[src/rtl/alu_ctrl_pkg.sv]
// alu_ctrl_pkg: op codes, controller states and op-legality helper shared by
// the ALU arbitration controller and its round-robin arbiter.
package alu_ctrl_pkg;

  // ALUControl encodings understood by the shared ALU.
  typedef enum logic [3:0] {
    AND = 4'd0,
    OR  = 4'd1,
    ADD = 4'd2,
    INC = 4'd3,
    DEC = 4'd4,
    NOT = 4'd5,
    SUB = 4'd6,
    XOR = 4'd7,
    SHL = 4'd8,
    SHR = 4'd9
  } alu_op_e;

  // Controller sequencing: accept, drive the ALU for one cycle, return the result.
  typedef enum logic [1:0] {
    IDLE = 2'd0,
    EXEC = 2'd1,
    RESP = 2'd2
  } ctrl_state_e;

  // Highest legal ALUControl code; anything above is answered locally as an error.
  localparam logic [3:0] OP_MAX = 4'd9;

  // Flags returned for an illegal op: zero set (result forced to 0), no carry.
  localparam logic [1:0] FLAGS_ILLEGAL = 2'b10;

  function automatic logic op_is_legal(input logic [3:0] op);
    return op <= OP_MAX;
  endfunction

endpackage

[src/rtl/rr_arbiter2.sv]
// rr_arbiter2: two-way round-robin arbiter. The grant is combinational from the
// request vector; the tie-break pointer lives here and flips to the other
// requester once the served request has completed.
module rr_arbiter2 (
  input  logic       clk,
  input  logic       rst,
  input  logic [1:0] req,
  input  logic       advance,
  input  logic       served,
  output logic [1:0] gnt
);

  logic ptr;

  // Tie-break pointer: after a completed transaction, favour the other requester.
  // NOTE: clocked state is written with non-blocking (<=) so every flop samples
  // pre-edge values; rst is synchronous, so it is tested inside the clocked block.
  always_ff @(posedge clk) begin
    if (rst) begin
      ptr <= 1'b0;
    end else if (advance) begin
      ptr <= ~served;
    end
  end

  // One-hot grant: a lone request wins outright, the pointer settles a tie.
  // NOTE: gnt gets a default before the case so no path leaves it unassigned (no latch).
  always_comb begin
    gnt = 2'b00;
    case (req)
      2'b01:   gnt = 2'b01;
      2'b10:   gnt = 2'b10;
      2'b11:   gnt = ptr ? 2'b10 : 2'b01;
      default: gnt = 2'b00;
    endcase
  end

endmodule

[src/rtl/alu_arbiter_ctrl.sv]
// alu_arbiter_ctrl: shares one external ALU between two requesters.
// A request is accepted in IDLE (req_ready is combinational), latched into hold
// registers that drive the ALU directly during EXEC, and the ALU result/flags are
// captured into a registered response held until the requester consumes it.
// Illegal op codes (> 9) skip the ALU and return result 0, flags 2'b10, err 1.
// Optional feature macro: ALU_CARRY_CHAIN_EN -- per-requester carry registers
// that can replace req_flag_in when req_chain is set at accept time.
module alu_arbiter_ctrl
  import alu_ctrl_pkg::*;
#(
  parameter int n = 4
) (
  input  logic                clk,
  input  logic                rst,
  input  logic [1:0]          req_valid,
  output logic [1:0]          req_ready,
  input  logic [1:0][3:0]     req_op,
  input  logic [1:0][n-1:0]   req_a,
  input  logic [1:0][n-1:0]   req_b,
  input  logic [1:0]          req_flag_in,
  input  logic [1:0]          req_chain,
  output logic [1:0]          resp_valid,
  input  logic [1:0]          resp_ready,
  output logic [n-1:0]        resp_result,
  output logic [1:0]          resp_flags,
  output logic                resp_err,
  output logic [n-1:0]        alu_a,
  output logic [n-1:0]        alu_b,
  output logic                alu_flag_in,
  output logic [3:0]          alu_control,
  input  logic [n-1:0]        alu_result,
  input  logic [1:0]          alu_flags
);

  ctrl_state_e  state;
  logic         gnt_idx;   // requester owning the transaction in flight
  alu_op_e      hold_op;
  logic [n-1:0] hold_a;
  logic [n-1:0] hold_b;
  logic         hold_fi;

  logic [1:0]   arb_req;
  logic [1:0]   arb_gnt;
  logic         accept;
  logic         acc_idx;
  logic [3:0]   acc_op;
  logic         acc_fi;
  logic         resp_hs;

  // Requests are only offered to the arbiter while idle, so req_ready is zero elsewhere.
  assign arb_req = (state == IDLE) ? req_valid : 2'b00;

  rr_arbiter2 u_arb (
    .clk     (clk),
    .rst     (rst),
    .req     (arb_req),
    .advance (resp_hs),
    .served  (gnt_idx),
    .gnt     (arb_gnt)
  );

  assign req_ready = arb_gnt;
  assign accept    = |arb_gnt;
  assign acc_idx   = arb_gnt[1];
  assign acc_op    = req_op[acc_idx];

  // resp_valid[gnt_idx] is always high in RESP, so a stray resp_ready elsewhere is ignored.
  assign resp_hs = (state == RESP) && resp_ready[gnt_idx];

  // The hold registers are flops, so the ALU inputs change only on clock edges.
  assign alu_a       = hold_a;
  assign alu_b       = hold_b;
  assign alu_flag_in = hold_fi;
  assign alu_control = hold_op;

`ifdef ALU_CARRY_CHAIN_EN
  logic [1:0] carry;

  // Remember each requester's last returned carry so a follow-up op can chain it in.
  always_ff @(posedge clk) begin
    if (rst) begin
      carry <= 2'b00;
    end else if (resp_hs) begin
      carry[gnt_idx] <= resp_flags[0];
    end
  end

  assign acc_fi = req_chain[acc_idx] ? carry[acc_idx] : req_flag_in[acc_idx];
`else
  logic unused_chain;

  assign unused_chain = ^req_chain;
  assign acc_fi       = req_flag_in[acc_idx];
`endif

  // Control FSM: accept -> drive ALU -> hold response until consumed.
  always_ff @(posedge clk) begin
    if (rst) begin
      state       <= IDLE;
      gnt_idx     <= 1'b0;
      hold_op     <= AND;
      hold_a      <= '0;
      hold_b      <= '0;
      hold_fi     <= 1'b0;
      resp_valid  <= 2'b00;
      resp_result <= '0;
      resp_flags  <= 2'b00;
      resp_err    <= 1'b0;
    end else begin
      case (state)
        IDLE: begin
          if (accept) begin
            gnt_idx <= acc_idx;
            if (op_is_legal(acc_op)) begin
              hold_op <= alu_op_e'(acc_op);
              hold_a  <= req_a[acc_idx];
              hold_b  <= req_b[acc_idx];
              hold_fi <= acc_fi;
              state   <= EXEC;
            end else begin
              // Answer locally; the ALU inputs keep their previous values.
              resp_valid  <= 2'b01 << acc_idx;
              resp_result <= '0;
              resp_flags  <= FLAGS_ILLEGAL;
              resp_err    <= 1'b1;
              state       <= RESP;
            end
          end
        end

        EXEC: begin
          resp_valid  <= 2'b01 << gnt_idx;
          resp_result <= alu_result;
          resp_flags  <= alu_flags;
          resp_err    <= 1'b0;
          state       <= RESP;
        end

        RESP: begin
          if (resp_hs) begin
            resp_valid <= 2'b00;
            state      <= IDLE;
          end
        end

        default: begin
          state <= IDLE;
        end
      endcase
    end
  end

endmodule
[config.mk]
export PLATFORM = asap7
export DESIGN_NAME = alu_arbiter_ctrl
export DESIGN_NICKNAME = d
export VERILOG_FILES = /design/src/rtl/alu_ctrl_pkg.sv /design/src/rtl/rr_arbiter2.sv /design/src/rtl/alu_arbiter_ctrl.sv
export SDC_FILE = /design/constraint.sdc
export NUM_CORES = 1
export LEC_CHECK = 0
export BUFFER_PORTS_ARGS = -buffer_cell BUFx3_ASAP7_75t_R
export CAP_MARGIN = 20
export CORE_UTILIZATION = 50
export CORNER = BC
export DETAILED_ROUTE_END_ITERATION = 6
export PLACE_DENSITY = 0.82
export SLEW_MARGIN = 40
export SYNTH_ARGS = -nofsm -noshare
export SYNTH_HDL_FRONTEND = slang
export SYNTH_SLANG_ARGS = --single-unit
[constraint.sdc]
# times in ps, capacitances in fF
create_clock -name clk -period 245 [get_ports clk]
set_clock_uncertainty 5 [all_clocks]
set_input_delay 49 -clock clk [delete_from_list [all_inputs] [get_ports clk]]
set_output_delay 49 -clock clk [all_outputs]
set_load 1 [all_outputs]
# == Yosys cells after proc, flatten, opt, wreduce, memory -nomap -nowiden ==
# Cells that the tools add are included.
# word_totals
reg_bits,26
input_bits,40
out_inout_bits,24
word_cells,64
# op_classes
n_lt_le_gt_ge,3
n_eq_ne,8
shift,2
mux,29
bitwise_logic,1
reduce_logical,10
# ops
cell,n
$mux W4,8
$mux W2,9
$pmux W2 S3,3
$pmux W4 S2,1
$eq A2 B2 Y1 const B,3
$mux W1,6
$ne A2 B2 Y1 const B,3
$reduce_and A3 Y1,2
$eq A2 B1 Y1 const B,2
$le A4 B4 Y1 const B,1
$lt A1 B2 Y1 const B,2
$pmux W2 S2,1
$reduce_and A2 Y1,2
$reduce_and A4 Y1,1
$shl A1 B1 Y2 const A,2
$reduce_bool A3 Y1,1
$logic_not A2 Y1,1
$pmux W1 S2,1
$reduce_bool A2 Y1,1
$reduce_or A2 Y1,1
$logic_and A1 B1 Y1,1
$not A1 Y1,1

# == Longest topological paths before layout ==
# depth
ltp_word,10
depth_mapped,7
mapped_depth_nobuf,6

# == Cells and area by module ==
# Synthesis repeated with hierarchy kept, for this count alone.
# unflattened
cells_unflattened,172
area_unflattened_um2,20.456
# by_module_without_submodules
module,n_inst,cells_each,area_per_inst_um2,seq_area_each_um2
alu_arbiter_ctrl,1,164,19.610,7.290
rr_arbiter2,1,8,0.846,0.292

# == Least setup slack after synthesis ==
# Ideal clock, no wire load.
# synth_path
path_kind,reg2reg
start,reg u_arb.ptr
end,"reg hold_a[0], in the netlist alu_a[0]"
setup_ps,15.2
arrival_ps,161.2
t_required_ps,224.8
setup_slack_ps,63.6
path_stages_with_launch,6
n_path_buf,1
synth_period_minus_slack_ps,181.4
path_cell_list,DFFHQNx1 AND2x2 OR3x1 NAND3x2 BUFx2 OA211x2
# synth_between
elab_chain_len,6
elab_cells_between_ends,9
classes_between,1 x order compare; 6 x mux; 2 x reduce/logical
# synth_lines
item,line_no,rtl
from (decl),rr_arbiter2.sv:13,logic ptr;
from (signal assigned),rr_arbiter2.sv:22,ptr <= ~served;
$mux W2 (*),rr_arbiter2.sv:33,2'b11: gnt = ptr ? 2'b10 : 2'b01;
$pmux W2 S3 (*),rr_arbiter2.sv:30,case (req)
$mux W4 (implied by the code) (2 in series),alu_arbiter_ctrl.sv:65,assign acc_op = req_op[acc_idx];
$le A4 B4 Y1,alu_ctrl_pkg.sv:33,return op <= OP_MAX;
$reduce_and A3 Y1 (no source line),-,
to (signal assigned),alu_arbiter_ctrl.sv:116,hold_a <= req_a[acc_idx];
to (decl),alu_arbiter_ctrl.sv:38,logic [n-1:0] hold_a;
# Mark *: on every way between the ends. The rest lies on a longest branch, timed or not. The select of a mux whose other input is x is not followed.
# A chain may end at the register's enable or synchronous reset.

# == Worst setup path after layout ==
# layout_path
start,reg state[1]
end,out req_ready[1]
# layout_between
elab_chain_len,4
elab_cells_between_ends,6
classes_between,3 x eq/ne; 2 x mux; 1 x reduce/logical
# layout_lines
item,line_no,rtl
from (decl),alu_arbiter_ctrl.sv:35,ctrl_state_e state;
from (signal assigned),alu_arbiter_ctrl.sv:99,state <= IDLE;
from (signal assigned),alu_arbiter_ctrl.sv:119,state <= EXEC;
from (signal assigned),alu_arbiter_ctrl.sv:126,state <= RESP;
$logic_not A2 Y1 (*),alu_arbiter_ctrl.sv:51,assign arb_req = (state == IDLE) ? req_valid : 2'b00;
$mux W2 (*),alu_arbiter_ctrl.sv:51,
$eq A2 B2 Y1 or $eq A2 B1 Y1 (tied branches),rr_arbiter2.sv:30,
$pmux W2 S3 (*),rr_arbiter2.sv:30,
to (decl),alu_arbiter_ctrl.sv:16,"output logic [1:0] req_ready,"
# Mark *: on every way between the ends. The rest lies on a longest branch, timed or not.

==> out/results.tsv <==
stage	metric	value	unit
outcome	status	finished clean	
synthesis	Synthesis Warnings	1	
die	initial cell density of the core	0.5232	
timing	Hold Violations, Final	0	
global_route	pin count of the biggest net entering global routing	25	
pwr	worst supply voltage drop on vdd	5.170	mV
placed_design	placed cell areas	26.75	µm²
synthesis	cell with the most instances after synthesis	INVx1	
global_route	total overflow reported by the global router	0	
cts	hold-fix buffer count after cts	0	
global_route	vias in the first global route	1514	
pwr	Leak Pwr	16.43	nW
critical_path	CP Data Arrival Time	170	ps
timing	headroom to the max-slew limit	0.7452	
timing	setup repair after global routing missed its margin	no	
final_layout	area used by multi-input combinational logic	11.04	µm²
synthesis	post-synth design cell area	20.70	µm²
die	area inside the core boundary	39.57	µm²
placed_design	HPWL after detailed placement	304.5	µm
placed_design	placer congestion estimate	0.4948	
critical_path	beginning of the worst register-to-register path	state[1]	
cts	later-pin clock latency in the skew report	36	ps
critical_path	reg2reg setup slack	34	ps
cts	number of sinks on the clock net	26	
synthesis	post-synthesis net count	210	
die	Die Y	8.434	µm
cts	number of buffers created by CTS	3	
synthesis	synthesis-stage register bit count	26	
final_layout	final layout net count	269	
cts	# Post-CTS Setup Buffers	0	
timing	Worst Tran Pin Value	81.55	ps
critical_path	chain of cells forming the critical path	AND3x4, NAND2x2, INVx2, BUFx3	
critical_path	cell with the largest stage delay on the worst path	DFFHQNx1	
cts	Max Root-Sink Buffers	2	
synthesis	Yosys top cell area share	0.3662	
synthesis	distinct cell type count after synthesis	26	
routing	via count normalized by instance count	5.898	
hold_path	Tightest Hold Check Type	in2reg	
synthesis	sequential element share of the synthesized area	0.3662	
die	top-level port count	64	
final_layout	final cell count without fillers	274	
final_layout	ratio of cells with drive above 1 in the final layout	0.4211	
timing	final number of max-transition violations	0	
critical_path	Setup crit start	state[1]	
timing	period utilization	0.9148	
critical_path	CP endpoint kind	output port	
critical_path	worst-path maximum fanout	14	
routing	number of detailed-route iterations in the first pass	2	
critical_path	kind of critical path	reg2out	
critical_path	total number of cells along the worst setup path	4	
global_route	wire length of the first global-routing pass	620	µm
critical_path	data required time of the worst path	191	ps
final_layout	synthesis-to-finish area growth	30.84	%
cts	clock tree from TritonCTS	done	
synthesis	Async S/R FF share, synth	0	
synthesis	cell type with the highest aggregate area in the netlist	DFFHQNx1	
final_layout	FILL cells	223	
routing	total number of vias	1616	
cts	number of instances resized during post-cts repair	0	
synthesis	leading post-synthesis cells by instance count	INVx1, DFFHQNx1, AO21x1	
final_layout	post-route cell area	27.09	µm²
placed_design	post-placement cell count	270	
critical_path	kind of launch point of the worst setup path	register	
placed_design	IO Port Bufs	61	
cts	Worst-path clk slew	30	ps
synthesis	top cells by area in the synthesized netlist	DFFHQNx1, OA211x2, AO21x1	
critical_path	cell depth of the worst flop-to-flop path	4	
job	number of max-capacitance violations reported	0	
die	die footprint	71.13	µm²
global_route	global-route usage over all layers	0.06775	
critical_path	Worst Path Buf+Inv	2	
final_layout	area of all sequential standard cells	7.582	µm²
synthesis	synthesized area per cell	0.1218	µm²
die	count of standard-cell rows	23	
die	horizontal die dimension	8.434	µm
synthesis	predominant post-synthesis flop cell	DFFHQNx1	
routing	final WL	374	µm
critical_path	crit path to	req_ready[1]	
synthesis	synthesized netlist cell count	170	
routing	routed length per placed instance	1.365	µm
final_layout	number of inserted diodes	0	
timing	f_max	4462	MHz
critical_path	Critical Path Max Stage Delay	58	ps
routing	1st-iter DRT viols	11	
routing	antenna viol nets, final	0	
critical_path	CP delay by family, top	flip-flops	
timing	fin crit period	224.1	ps
cts	maximum level of the CTS H-tree	1	
routing	final routed DRC violation total	0	
critical_path	capture point of the worst reg-to-reg path	alu_b[1]	
pwr	Power Dens Cells	17840	mW/mm²
timing	total negative slack	0	ps
cts	master cell of the clock root buffer	BUFx2	
timing	Hold WS	18.71	ps
timing	Setup-failing EPs final	0	
[report_power, final]
part / internal [mW] / switching, mW
combinational: 0.105 / 0.0887
clock: 0.0266 / 0.0472
sequential: 0.197 / 0.0186
total: 0.329 / 0.155
[area by class of cell]
| class | count | area share |
|---|---|---|
| tap | 46 | 0.04952 |
| timing repair buffer | 63 | 0.2034 |
| multi-input combinational | 106 | 0.4074 |
| inverter | 29 | 0.04736 |
| sequential | 26 | 0.2799 |
| clock buffer | 4 | 0.01238 |
[placed cells by master, fill, tap and decap left out, drive strengths merged]
cell type and count:
BUF 67, NAND2 16, AOI21 4, AOI221 2, OR3 5, OAI21 4
OR4 1, AND3 15, DFFHQN 26, OA211 13, NOR3 1, AO32 5
AO21 19, OR2 2, NOR2 7, NAND3 2, INV 29, AOI211 2
OA21 2, AND2 6
[per-layer routing]
layer / part of all wire / track usage / up-vias / routed length [µm]
M2: 0.39 / 0.1503 / 792 / 145
M3: 0.41 / 0.1214 / 95 / 153
M6: 0 / 0 / 0 / 0
M1: - / - / 691 / -
M7: 0 / 0 / - / 0
M5: 0.086 / 0.02962 / 0 / 32
M4: 0.11 / 0.03361 / 38 / 43
[flip-flops by register name, summed over array words and instances (netlist names), 2 cells and up]
| register | count |
|---|---|
| state | 2 |
| resp_flags | 2 |
| alu_b | 4 |
| resp_valid | 2 |
| resp_result | 4 |
| alu_control | 4 |
| alu_a | 4 |
[worst min-delay path by stage]
stage                      to  cells after the start  slack [ps]           start
3_5_place_dp    resp_flags[1]                      1          35   resp_flags[1]
2_1_floorplan  alu_control[3]                      1          33  alu_control[3]
4_1_cts        resp_result[1]                      2          18   alu_result[1]
5_1_grt        resp_result[3]                      2          16   alu_result[3]
6_report       resp_result[0]                      2          19   alu_result[0]
3_3_place_gp   alu_control[3]                      1          34  alu_control[3]
[per-stage QoR]
step           worst slack, ps  power (mW)  utilization
6_report                 20.87      0.4833       0.6846
5_1_grt                  13.84      0.5017       0.6846
3_5_place_dp             32.07      0.4168       0.6761
2_1_floorplan            63.56      0.3610            -
4_1_cts                  20.95      0.4863       0.6846
3_3_place_gp             32.03      0.4164       0.6761
[logic make-up after synthesis]
| family | Yosys count | share of synthesized area |
|---|---|---|
| AO/OA/AOI/OAI | 51 | 0.2746 |
| buffers and inverters | 38 | 0.1007 |
| flip-flops | 26 | 0.3662 |
| AND/OR/NAND/NOR | 55 | 0.2585 |
No activity file was read; power rests on OpenSTA's default activity.
